`config.mk`:
```
export PLATFORM = ihp-sg13g2
export DESIGN_NAME = seq_mult_16bit
export DESIGN_NICKNAME = d
export VERILOG_FILES = /design/src/rtl/seq_mult_16bit_pkg.sv /design/src/rtl/seq_mult_16bit_cla.sv /design/src/rtl/seq_mult_16bit.sv
export SDC_FILE = /design/constraint.sdc
export NUM_CORES = 1
export LEC_CHECK = 0
export BUFFER_PORTS_ARGS = -buffer_cell sg13g2_buf_2
export CAP_MARGIN = 25
export CORE_MARGIN = 25
export CORE_UTILIZATION = 40
export CTS_CLUSTER_DIAMETER = 50
export DETAILED_ROUTE_END_ITERATION = 8
export GPL_ROUTABILITY_DRIVEN = 0
export PLACE_DENSITY = 0.74
export SLEW_MARGIN = 10
export SYNTH_ARGS = -nofsm -noshare
export SYNTH_HDL_FRONTEND = slang
export SYNTH_SLANG_ARGS = --single-unit
```
`constraint.sdc`:
```
create_clock -name clk -period 1.7 [get_ports clk]
set_input_delay 0.17 -clock clk [delete_from_list [all_inputs] [get_ports clk]]
set_output_delay 0.17 -clock clk [all_outputs]
set_load 0.02 [all_outputs]
```
`src/rtl/seq_mult_16bit_pkg.sv`:
```
// Shared state encoding and default width for the sequential shift-and-add multiplier.
package seq_mult_16bit_pkg;

  localparam int DEF_WIDTH = 16;

  typedef enum logic [1:0] {
    IDLE = 2'd0,
    RUN  = 2'd1,
    DONE = 2'd2
  } state_t;

endpackage

```
`src/rtl/seq_mult_16bit_cla.sv`:
```
// 16-bit two-level carry-lookahead adder: 4-bit groups with per-group generate/propagate.
module seq_mult_16bit_cla #(
  parameter int WIDTH = 16,
  parameter int GRP_W = 4
) (
  input  logic [WIDTH-1:0] a,
  input  logic [WIDTH-1:0] b,
  input  logic             cin,
  output logic [WIDTH-1:0] sum,
  output logic             cout
);

  localparam int NUM_GRP = WIDTH / GRP_W;

  logic [NUM_GRP-1:0][GRP_W-1:0] g_bit, p_bit, c_bit;
  logic [NUM_GRP-1:0]            g_grp, p_grp;
  logic [NUM_GRP:0]              c_grp;

  for (genvar gi = 0; gi < NUM_GRP; gi++) begin : g_grp_blk
    assign g_bit[gi] = a[gi*GRP_W +: GRP_W] & b[gi*GRP_W +: GRP_W];
    assign p_bit[gi] = a[gi*GRP_W +: GRP_W] ^ b[gi*GRP_W +: GRP_W];

    always_comb begin
      g_grp[gi] = 1'b0;
      p_grp[gi] = 1'b1;
      for (int i = 0; i < GRP_W; i++) begin
        g_grp[gi] = g_bit[gi][i] | (p_bit[gi][i] & g_grp[gi]);
        p_grp[gi] = p_grp[gi] & p_bit[gi][i];
      end
    end

    // Bit carries inside a group only depend on the group's incoming lookahead carry.
    always_comb begin
      c_bit[gi][0] = c_grp[gi];
      for (int i = 1; i < GRP_W; i++)
        c_bit[gi][i] = g_bit[gi][i-1] | (p_bit[gi][i-1] & c_bit[gi][i-1]);
    end

    assign sum[gi*GRP_W +: GRP_W] = p_bit[gi] ^ c_bit[gi];
  end

  always_comb begin
    c_grp[0] = cin;
    for (int j = 0; j < NUM_GRP; j++)
      c_grp[j+1] = g_grp[j] | (p_grp[j] & c_grp[j]);
  end

  assign cout = c_grp[NUM_GRP];

endmodule

```
`src/rtl/seq_mult_16bit.sv`:
```
// Unsigned shift-and-add multiplier: one add/shift per clock, registered product, one-cycle done.
module seq_mult_16bit
  import seq_mult_16bit_pkg::*;
#(
  parameter int WIDTH = DEF_WIDTH,
  parameter int CNT_W = 5
) (
  input  logic               clk,
  input  logic               rst,
  input  logic               start,
  input  logic [WIDTH-1:0]   A,
  input  logic [WIDTH-1:0]   B,
  output logic               busy,
  output logic               done,
  output logic [2*WIDTH-1:0] product
);

  state_t state, state_nxt;

  logic [WIDTH-1:0] m_q, p_q, q_q;
  logic             c_q;
  logic [CNT_W-1:0] cnt;

  logic [WIDTH-1:0] sum;
  logic             cout;
  logic [WIDTH:0]   hi;
  logic [WIDTH-1:0] p_nxt, q_nxt;
  logic             load, step, last;

  seq_mult_16bit_cla #(.WIDTH(WIDTH)) u_add (
    .a    (p_q),
    .b    (m_q),
    .cin  (1'b0),
    .sum  (sum),
    .cout (cout)
  );

  // c_q holds the bit shifted out above P, which is always zero after a shift.
  assign hi    = q_q[0] ? {cout, sum} : {c_q, p_q};
  assign p_nxt = hi[WIDTH:1];
  assign q_nxt = {hi[0], q_q[WIDTH-1:1]};
  assign last  = (cnt == CNT_W'(WIDTH - 1));
  assign busy  = (state == RUN);

  always_ff @(posedge clk or posedge rst) begin
    if (rst) state <= IDLE;
    else     state <= state_nxt;
  end

  always_comb begin
    state_nxt = state;
    load      = 1'b0;
    step      = 1'b0;
    case (state)
      IDLE: if (start) begin
        load      = 1'b1;
        state_nxt = RUN;
      end
      RUN: begin
        step = 1'b1;
        if (last) state_nxt = DONE;
      end
      DONE: begin
        load      = start;
        state_nxt = start ? RUN : IDLE;
      end
      default: state_nxt = IDLE;
    endcase
  end

  always_ff @(posedge clk or posedge rst) begin
    if (rst) begin
      m_q     <= '0;
      p_q     <= '0;
      q_q     <= '0;
      c_q     <= 1'b0;
      cnt     <= '0;
      done    <= 1'b0;
      product <= '0;
    end else begin
      done <= 1'b0;
      if (load) begin
        m_q <= A;
        q_q <= B;
        p_q <= '0;
        c_q <= 1'b0;
        cnt <= '0;
      end else if (step) begin
        c_q <= 1'b0;
        p_q <= p_nxt;
        q_q <= q_nxt;
        cnt <= cnt + 1'b1;
        if (last) begin
          product <= {p_nxt, q_nxt};
          done    <= 1'b1;
        end
      end
    end
  end

endmodule

```
==> results of run 1 <==
-- layer usage --
metal	wire length (µm)	share of wire, %	vias up
Metal4	609	3.6	0
Metal3	7281	43	95
Metal2	8886	53	1686
Metal1	-	-	1930
Metal5	0	0	-
-- placed cells by master (no fill, tap or decap), types with 20 or more instances in the layout --
master	instances
nand2_1	70
a21oi_1	20
nor2_1	38
buf_2	82
o21ai_1	33
inv_1	21
dfrbpq_1	80
buf_1	84
a22oi_1	22
mux2_1	28
-- final cells by class --
class	count	area (µm²)
multi-input cells	321	3427
clock inverters	8	43.55
clock buffers	17	749.3
repair buffers	167	1377
fillers	1077	9669
flip-flops and latches	88	4326
inverters	14	78.02
-- logic make-up after synthesis --
logic type | count (synthesis) | share of synthesized area, %
simple gates | 174 | 18.17
flops | 88 | 53.90
compound gates | 87 | 10.79
buf+inv | 47 | 4.990
xor+xnor | 32 | 5.807
mux | 28 | 6.351
-- worst max-delay path, stage by stage, from the launching register on --
cell	delay [ns]
dfrbpq_2	0.19
and2_2	0.10
nor4_2	0.15
nand4_1	0.13
buf_2	0.11
nor4_2	0.18
nor4_2	0.08
nor4_2	0.23
a21o_1	0.13
nand4_1	0.14
xnor2_1	0.15
o21ai_1	0.10
-- registers in the layout, summed over array words and instances (netlist names) --
register,count
cnt,5
done,1
m_q,16
p_q,16
product,32
q_q,16
state,2
-- where the power goes --
group	switching (mW)	total, mW	internal (mW)
logic	2.07	3.75	1.68
registers	0.474	4.62	4.15
clock network	0.649	2.07	1.42
-- worst max-delay path by stage --
stage / end / slack [ns] / depth (start not counted) / start
after floorplan: p_q[14] / 0.07 / 11 / m_q[9]
after global placement: p_q[14] / -0.02 / 10 / m_q[9]
after detailed placement: p_q[14] / -0.12 / 11 / p_q[1]
after CTS: p_q[13] / -0.04 / 12 / p_q[10]
after global routing: p_q[14] / -0.29 / 12 / m_q[10]
final: p_q[14] / -0.12 / 11 / p_q[10]
-- through the flow --
stage,worst slack (ns),power [mW]
4_1_cts,-0.03573,10.20
5_1_grt,-0.2868,11.04
6_report,-0.1216,10.44
2_1_floorplan,0.06898,6.928
3_5_place_dp,-0.1242,7.904
3_3_place_gp,-0.02196,7.761
-- repair_timing --
item,CTS,global route
setup buffers,18,13
gates resized for setup,10,25
pin swaps,14,32
endpoints found under the hold margin,0,0
setup endpoints to repair,13,22
==> key figures, run 1 <==
Clock network
  • TritonCTS buffer count: 17
  • Hold_buf cts: 0
  • CTS tree: built
  • CTS H-Tree Depth: 4
  • Sink Count: 88
  • CTS root buf: buf_8
  • Clk buf depth: 2
  • Worst skew pair latency: 0.29 ns
  • Clk slew on worst S/H paths: 0.03 ns

Critical path
  • CP Max Fanout: 4
  • R2R setup slack: -0.12 ns
  • R2R depth: 11
  • WP data required: 1.86 ns
  • Setup Crit Path Kind: register to register
  • Startpoint Class: register
  • Crit path capture type: register
  • R2R Path Start: p_q[10]
  • Critical Path AT: 1.98 ns
  • R2R Path End: p_q[14]

Place
  • Area after DPL: 8845 µm²
  • PortBufs: 68
  • DPL Wire Length: 12580 µm
  • DP Cell Count: 565

Detailed routing
  • Number of detailed-route iterations in the first pass: 4
  • DRC: 0
  • Total vias in the final route: 3711
  • Via density: 6.034
  • Routed Wire Length: 16780 µm
  • Starting DRT DRC Count: 232
  • Routed len/inst: 27.28 µm
  • Post-route ant nets: 0

Synthesis
  • Cell Area, Synth: 8000 µm²
  • Most frequent cells after synthesis: dfrbpq_1 (88), nand2_1 (72), nor2_1 (43), o21ai_1 (33), mux2_1 (28)
  • Post-Synthesis Mean Instance Area: 17.54 µm²
  • Post-synth cell types: 30
  • Number of synthesized register bits: 88
  • Syn Nets: 491
  • Ys flop type: dfrbpq_1
  • Main area contributors after synthesis: dfrbpq_1 (54%), nand2_1 (6.5%), mux2_1 (6.4%)
  • Mapped Cells: 456
  • Area fraction of the dominant cell type after synthesis: 53.90%
  • Yosys warnings: 1
  • Post-synth top area cell: dfrbpq_1
  • Post-synthesis sequential area ratio: 53.90%
  • Most frequent cell after synthesis: dfrbpq_1

Cells and area
  • Util after Layout: 50.84%
  • Area growth, synth to finish: 25.02%
  • Share of layout cells above drive strength 1: 22.11%
  • Design Area, Final: 10000 µm²
  • Nets: 644
  • Cell Count, Final, Fillers Out: 615
  • Ant. Diodes: 0

GRT
  • Metal3 routing resource usage after global routing: 9.569%
  • Metal4 Track Usage GR: 0.1958%
  • Vias in the first global route: 3849
  • Metal2 Usage GRT: 15.92%
  • Total track usage: 6.239%
  • Busiest layer in global routing: Metal2
  • First-pass GRT wire length: 25870 µm
  • Pin count of the biggest net entering global routing: 17
  • GRT overflow: 0
  • Initial antenna violation count: 0

Timing
  • Ratio of final minimum period to clock period: 107.2%
  • Final Setup Violations: 12
  • Period minus WS final: 1.822 ns
  • Unrepaired setup endpoints after global routing: true
  • Worst hold slack: 0.03814 ns
  • Fin. Hold Viols: 0
  • Pins Over Slew Limit: 0
  • Setup_tns: -0.7706 ns
  • Worst slew pin tran: 0.2372 ns
  • Max-fanout violation count: 1
  • Worst slew margin: 90.54%
  • FMAX: 549.0 MHz
  • Clock skew: 0.004830 ns
  • Fin worst setup slack: -0.1216 ns

Floorplanning
  • I/O pins: 69
  • Initial Util: 40.67%
  • Die Area: 36640 µm²
  • Site Rows: 37
  • Die X: 191.4 µm
  • Core area: 19670 µm²
  • Tap Cells: 0
  • Die Ht: 191.4 µm

Power
  • VDD IR-drop max: 14.63 mV
  • Static leakage: 675.7 nW
  • Power per cell area: 1044 nW/µm²

Job
  • MaxCap Viol Count: 0

Worst hold path
  • Worst Hold Depth: 3
  • Hold endpoint: m_q[15]
  • Worst hold start: A[15]
  • Hold Path Class: input port to register

Status
  • Failing checks: max-fanout violations, negative setup slack
  • Outcome: finished, violations left
Power figures use the tool's default switching activity.
==> run 2: changes to the inputs <==
--- a/config.mk
+++ b/config.mk
@@ -9,10 +9,12 @@
 export CAP_MARGIN = 25
 export CORE_MARGIN = 25
 export CORE_UTILIZATION = 40
+export CTS_BUF_LIST = sg13g2_buf_16
 export CTS_CLUSTER_DIAMETER = 50
 export DETAILED_ROUTE_END_ITERATION = 8
 export GPL_ROUTABILITY_DRIVEN = 0
 export PLACE_DENSITY = 0.74
+export SETUP_SLACK_MARGIN = 0.1
 export SLEW_MARGIN = 10
 export SYNTH_ARGS = -nofsm -noshare
 export SYNTH_HDL_FRONTEND = slang
==> run 2 against run 1 <==
Flip-flop and latch count stayed put. Wire length is 1.9% higher. Clock skew is 0.0015 ns higher. The flow still finishes with violations (max-fanout violations, negative setup slack). Register-to-register slack worse by 0.06 ns. Largest power group unchanged. Cell count is 0.49% higher. Largest cell class unchanged.
==> key figures, run 2 (synthesized netlist as in run 1, its figures left out) <==
Floorplanning
  • Die X: 191.4 µm
  • Site Rows: 37
  • I/O pins: 69
  • Core area: 19670 µm²
  • Initial Util: 40.67%
  • Die Ht: 191.4 µm
  • Die Area: 36640 µm²
  • Tap Cells: 0

Place
  • PortBufs: 68
  • DPL Wire Length: 12670 µm
  • Dpl ws: -0.1224 ns

Cells and area
  • Ant. Diodes: 0
  • Most frequent cells in the layout: buf_1 (93), dfrbpq_1 (79), buf_2 (73), nand2_1 (69), nor2_1 (41)
  • Most common cell after layout, fill and taps aside: buf_1
  • Area of the multi-input gates: 3351 µm²
  • Util after Layout: 50.92%
  • Largest Register: product
  • Sequential Area: 4327 µm²
  • Area growth, synth to finish: 25.20%
  • Fillers: 1088
  • Max reg flops: 32
  • Share of layout cells above drive strength 1: 19.74%
  • Nets: 647

Critical path
  • Worst path most repeated cell: buf_1
  • CP Max Fanout: 3
  • Crit-path cells: nand2_2 -> o21ai_1 -> buf_1 -> buf_1 -> buf_1 -> buf_1 -> buf_1 -> buf_1 -> buf_1 -> buf_1 -> buf_1 -> buf_1 -> buf_1 -> buf_1 -> buf_1 -> buf_1 -> a21oi_2 -> o21ai_1 -> xor2_1 -> a21oi_1
  • WP data required: 1.79 ns
  • WP buf/inv: 14
  • CP delay by family, top: buffers and inverters
  • Startpoint Class: register
  • Max incr delay on CP: 0.20 ns
  • Setup Crit Path Kind: register to register
  • Crit path capture type: register
  • Critical-path top delay cell: dfrbpq_2
  • Critical Path AT: 1.97 ns

Detailed routing
  • Post-route ant nets: 0
  • Starting DRT DRC Count: 188
  • Routed len/inst: 27.65 µm
  • Via density: 6.052
  • Routed Wire Length: 17090 µm
  • DRC: 0
  • Total vias in the final route: 3740
  • Number of detailed-route iterations in the first pass: 4

Timing
  • Fin. Hold Viols: 0
  • Worst slew pin tran: 0.3009 ns
  • FMAX: 530.7 MHz
  • Worst slew margin: 88.00%
  • Fin worst setup slack: -0.1844 ns
  • Max-fanout violation count: 1
  • Final Setup Violations: 15
  • Pins Over Slew Limit: 0
  • Period minus WS final: 1.884 ns
  • Clock skew: 0.006310 ns
  • Unrepaired setup endpoints after global routing: true
  • Ratio of final minimum period to clock period: 110.8%

Worst hold path
  • Hold Path Class: input port to register

Clock network
  • CTS H-Tree Depth: 4
  • TritonCTS buffer count: 17
  • Clk buf depth: 2
  • Hold_buf cts: 0
  • Sink Count: 88
  • CTS root buf: buf_16
  • Worst skew pair latency: 0.21 ns
  • Clk slew on worst S/H paths: 0.02 ns
  • CTS tree: built

Power
  • VDD IR-drop max: 14.93 mV
  • Power per cell area: 1054 nW/µm²
  • Static leakage: 674.6 nW

GRT
  • Total track usage: 6.287%
  • GRT overflow: 0
  • Initial antenna violation count: 0
  • Vias in the first global route: 3804
  • Pin count of the biggest net entering global routing: 17
  • First-pass GRT wire length: 25960 µm

Job
  • MaxCap Viol Count: 0

Status
  • Outcome: finished, violations left
  • Failing checks: max-fanout violations, negative setup slack
run 2: final cells by class:
cell class | count | area share [%]
multi-input combinational | 321 | 33.46
inverter | 14 | 0.7790
sequential | 88 | 43.21
timing repair buffer | 170 | 14.42
clock buffer | 17 | 7.699
clock inverter | 8 | 0.4348
run 2: report_power, final:
part	internal, mW	switching, mW	total, mW
logic	1.74	2.06	3.80
clock network	1.46	0.646	2.10
registers	4.15	0.492	4.64
total	7.35	3.20	10.6
run 2: routing by layer:
metal	track usage (%)	vias to the layer above	routed length, µm
Metal1	-	1937	-
Metal2	16.10	1706	9199
Metal3	9.702	97	7342
Metal4	0.06118	0	548
Metal5	0	-	0
run 2: final timing paths:
path | start | end | slack, ns | cells after the start
max | m_q[0] | product[18] | -0.18 | 20
min | A[12] | m_q[12] | 0.12 | 3
max reg2reg | m_q[0] | product[18] | -0.18 | 20
min reg2reg | product[31] | product[31] | 0.29 | 2
max in group asynchronous | rst | p_q[7] | 0.97 | 4
min in group asynchronous | rst | q_q[1] | 0.22 | 2
run 2: metrics by stage:
step / hold WS [ns] / TNS [ns] / power [mW] / instance area [µm²] / cells
floorplan: 0.2656 / 0 / 6.928 / 8002 / 456
global placement: 0.2774 / 0 / 7.702 / 8791 / 555
detailed placement: 0.2875 / -0.5720 / 7.870 / 8791 / 555
CTS: 0.1128 / -0.3890 / 10.32 / 9896 / 610
global route: 0.1034 / -3.730 / 11.11 / 10020 / 618
finish: 0.1221 / -1.728 / 10.55 / 10020 / 618
run 2: timing repair:
item | 4_1_cts | 5_1_grt
resized for setup | 18 | 8
hold endpoints to repair | 0 | 0
setup buffers | 30 | 8
endpoints found under the setup margin | 17 | 24
pin swaps | 15 | 17
run 2: worst reg2reg max path: stages, from the launching register on:
cell and delay, ns:
dfrbpq_2 0.20, nand2_2 0.07, o21ai_1 0.15, buf_1 0.11, buf_1 0.07, buf_1 0.07
buf_1 0.06, buf_1 0.06, buf_1 0.07, buf_1 0.06, buf_1 0.07, buf_1 0.07
buf_1 0.07, buf_1 0.07, buf_1 0.07, buf_1 0.08, buf_1 0.08, a21oi_2 0.05
o21ai_1 0.06, xor2_1 0.16, a21oi_1 0.08
==> run 3: changes to the inputs <==
--- a/config.mk
+++ b/config.mk
@@ -13,9 +13,11 @@
 export CTS_CLUSTER_DIAMETER = 50
 export DETAILED_ROUTE_END_ITERATION = 8
 export GPL_ROUTABILITY_DRIVEN = 0
-export PLACE_DENSITY = 0.74
+export PLACE_DENSITY = 0.73
 export SETUP_SLACK_MARGIN = 0.1
 export SLEW_MARGIN = 10
 export SYNTH_ARGS = -nofsm -noshare
 export SYNTH_HDL_FRONTEND = slang
+export SYNTH_HIERARCHICAL = 1
 export SYNTH_SLANG_ARGS = --single-unit
+export TNS_END_PERCENT = 5
==> run 3 against run 2 <==
The flow still finishes with violations (max-fanout violations, negative setup slack). Worst hold slack better by 0.022 ns. Count of clock-buffer cells in the layout did not move. Maximum frequency up 3.0%. Die area grew 5.7%. Synthesized area up 7.7%. Wire length rose by 3.0%. Sequential power decreased by 0.9%. Final area increased by 8.3%. First-iteration DRC count grew 7.4%. Non-clock buffer count grew 17. Clock power is essentially flat. Combinational power rose by 17%. Critical endpoint is now p_q[14]. Largest cell class unchanged.
==> key figures, run 3 <==
GRT
  • Vias in the first global route: 4094
  • First-pass GRT wire length: 27590 µm
  • Pin count of the biggest net entering global routing: 17
  • Total track usage: 6.225%
  • GRT overflow: 0
  • Initial antenna violation count: 0

Timing
  • Final Setup Violations: 20
  • Setup_tns: -1.747 ns
  • Worst slew margin: 87.61%
  • Period minus WS final: 1.830 ns
  • Ratio of final minimum period to clock period: 107.6%
  • FMAX: 546.5 MHz
  • Max-fanout violation count: 1
  • Unrepaired setup endpoints after global routing: true
  • Worst slew pin tran: 0.3108 ns
  • Fin. Hold Viols: 0
  • Fin worst setup slack: -0.1297 ns
  • Pins Over Slew Limit: 0
  • Clock skew: 0.009233 ns

Synthesis
  • Post-synth cell types: 33
  • Most frequent cell after synthesis: dfrbpq_1
  • Area fraction of the dominant cell type after synthesis: 50.04%
  • Ys flop type: dfrbpq_1
  • Most frequent cells after synthesis: dfrbpq_1 (88), mux2_1 (65), o21ai_1 (48), inv_1 (43), nand2_1 (33)
  • Cell Area, Synth: 8617 µm²
  • Post-synthesis sequential area ratio: 50.04%
  • Yosys warnings: 4
  • Post-synth top area cell: dfrbpq_1
  • Main area contributors after synthesis: dfrbpq_1 (50%), mux2_1 (14%), o21ai_1 (5.1%)
  • Number of synthesized register bits: 88
  • Post-Synthesis Mean Instance Area: 17.99 µm²
  • Mapped Cells: 479

Critical path
  • Startpoint Class: register
  • Critical Path AT: 1.91 ns
  • Crit path capture type: register
  • Setup Crit Path Kind: register to register
  • WP data required: 1.79 ns
  • CP Max Fanout: 5
  • Max incr delay on CP: 0.19 ns
  • Crit-path cells: buf_2 -> xor2_1 -> a21o_1 -> o21ai_1 -> buf_1 -> nor3_2 -> a21oi_2 -> nor4_2 -> buf_2 -> nor3_1 -> nor4_2 -> mux2_1 -> nand2_2 -> o21ai_1
  • Critical-path top delay cell: dfrbpq_2

Cells and area
  • Fillers: 1199
  • Area of the multi-input gates: 3923 µm²
  • Share of layout cells above drive strength 1: 19.67%
  • Ant. Diodes: 0
  • Area growth, synth to finish: 25.88%
  • Most frequent cells in the layout: buf_1 (105), dfrbpq_1 (81), buf_2 (81), mux2_1 (65), inv_1 (50)
  • Util after Layout: 51.75%
  • Largest Register: product
  • Sequential Area: 4324 µm²
  • Nets: 700
  • Most common cell after layout, fill and taps aside: buf_1
  • Max reg flops: 32

Clock network
  • Worst skew pair latency: 0.22 ns
  • Clk slew on worst S/H paths: 0.03 ns
  • CTS tree: built
  • Clk buf depth: 2
  • Sink Count: 88
  • TritonCTS buffer count: 17
  • CTS root buf: buf_16
  • CTS H-Tree Depth: 4

Detailed routing
  • Via density: 5.997
  • DRT Metal2 WL: 9531 µm
  • Routed len/inst: 26.23 µm
  • Number of detailed-route iterations in the first pass: 4
  • Starting DRT DRC Count: 202
  • Routed Wire Length: 17600 µm
  • Routed wl Metal4: 512 µm
  • Wire length on Metal3: 7557 µm
  • Total vias in the final route: 4024
  • DRC: 0
  • Post-route ant nets: 0

Power
  • Clk pwr share: 18.9%
  • Power per cell area: 1028 nW/µm²
  • Sequential share of power: 41.3%
  • Net Sw Frac: 31.00%
  • Internal: 7.690 mW
  • VDD IR-drop max: 10.14 mV
  • Combinational Power Share: 39.8%
  • Static leakage: 697.8 nW
  • Sw Pwr: 3.456 mW

Status
  • Failing checks: max-fanout violations, negative setup slack
  • Outcome: finished, violations left

Job
  • MaxCap Viol Count: 0

Floorplanning
  • Initial Util: 41.11%
  • Site Rows: 38
  • Core area: 20960 µm²
  • Tap Cells: 0
  • Die Ht: 196.8 µm
  • Die Area: 38720 µm²
  • Die X: 196.8 µm
  • I/O pins: 69

Worst hold path
  • Hold Path Class: input port to register

Place
  • DPL Wire Length: 13420 µm
  • PortBufs: 68
[run 3: critical path, delay by kind of cell (launching register included)]
kind	cells	cell delay, ns
buf+inv	3	0.32
simple gates	5	0.54
xor+xnor	1	0.13
compound gates	4	0.38
mux	1	0.15
flops	1	0.19
[run 3: final cells by class]
class	count	share of cell area (%)
Multi-Input combinational cell	324	36.17
Sequential cell	88	39.86
Inverter	43	2.175
Clock inverter	8	0.4015
Tie cell	4	0.2676
Timing Repair Buffer	187	14.02
Clock buffer	17	7.109
[run 3: cell families (layout without fill, tap and decap cells)]
kind of cell / count (synthesis) / in the layout / synth area share, %
and+or+nand+nor: 132 / 132 / 14.34
AOI/OAI and AO/OA: 95 / 95 / 10.90
DFF: 88 / 88 / 50.04
buffers and inverters: 66 / 255 / 5.560
muxes: 65 / 65 / 13.69
xor gates and xnor gates: 32 / 32 / 5.391
other: 1 / 4 / 0.08423
[run 3: per-stage QoR]
step / setup WS (ns) / power, mW / instances / area [µm²] / hold slack, ns
after global placement: -0.09998 / 8.604 / 630 / 9796 / 0.3023
after global routing: -0.2821 / 11.83 / 671 / 10850 / 0.1107
after floorplan: -0.05087 / 7.399 / 482 / 8640 / 0.2843
after CTS: -0.09232 / 11.14 / 667 / 10820 / 0.1196
final: -0.1297 / 11.15 / 671 / 10850 / 0.1444
after detailed placement: -0.2164 / 8.806 / 630 / 9796 / 0.3052
[run 3: timing repair]
item                       in CTS  in global routing
setup buffers                  12                  4
setup endpoints to repair      18                 26
hold buffers                    0                  0
pin swaps                      26                 12
resized for setup              26                  1
[run 3: power by group through the flow]
stage	sequential [mW]	combinational, mW	clock (mW)
CTS	4.60	4.40	2.14
floorplan	4.70	2.70	0
global placement	4.57	4.04	0
global route	4.69	4.91	2.22
finish	4.60	4.44	2.11
detailed placement	4.60	4.21	0
[run 3: path summary, 6_finish.rpt]
| path | startpoint | endpoint | slack, ns | cells after the start |
|---|---|---|---|---|
| max | m_q[4] | p_q[14] | -0.13 | 14 |
| min | A[6] | m_q[6] | 0.14 | 2 |
| max reg2reg | m_q[4] | p_q[14] | -0.13 | 14 |
| min reg2reg | q_q[1] | q_q[1] | 0.31 | 2 |
| max in group asynchronous | rst | cnt[3] | 0.99 | 4 |
| min in group asynchronous | rst | product[13] | 0.20 | 2 |
[run 3: layer usage]
layer	up-vias	track usage [%]	share of wire, %
Metal5	-	0	0
Metal1	2114	-	-
Metal2	1806	15.89	54
Metal4	0	0.05694	2.9
Metal3	104	9.645	43
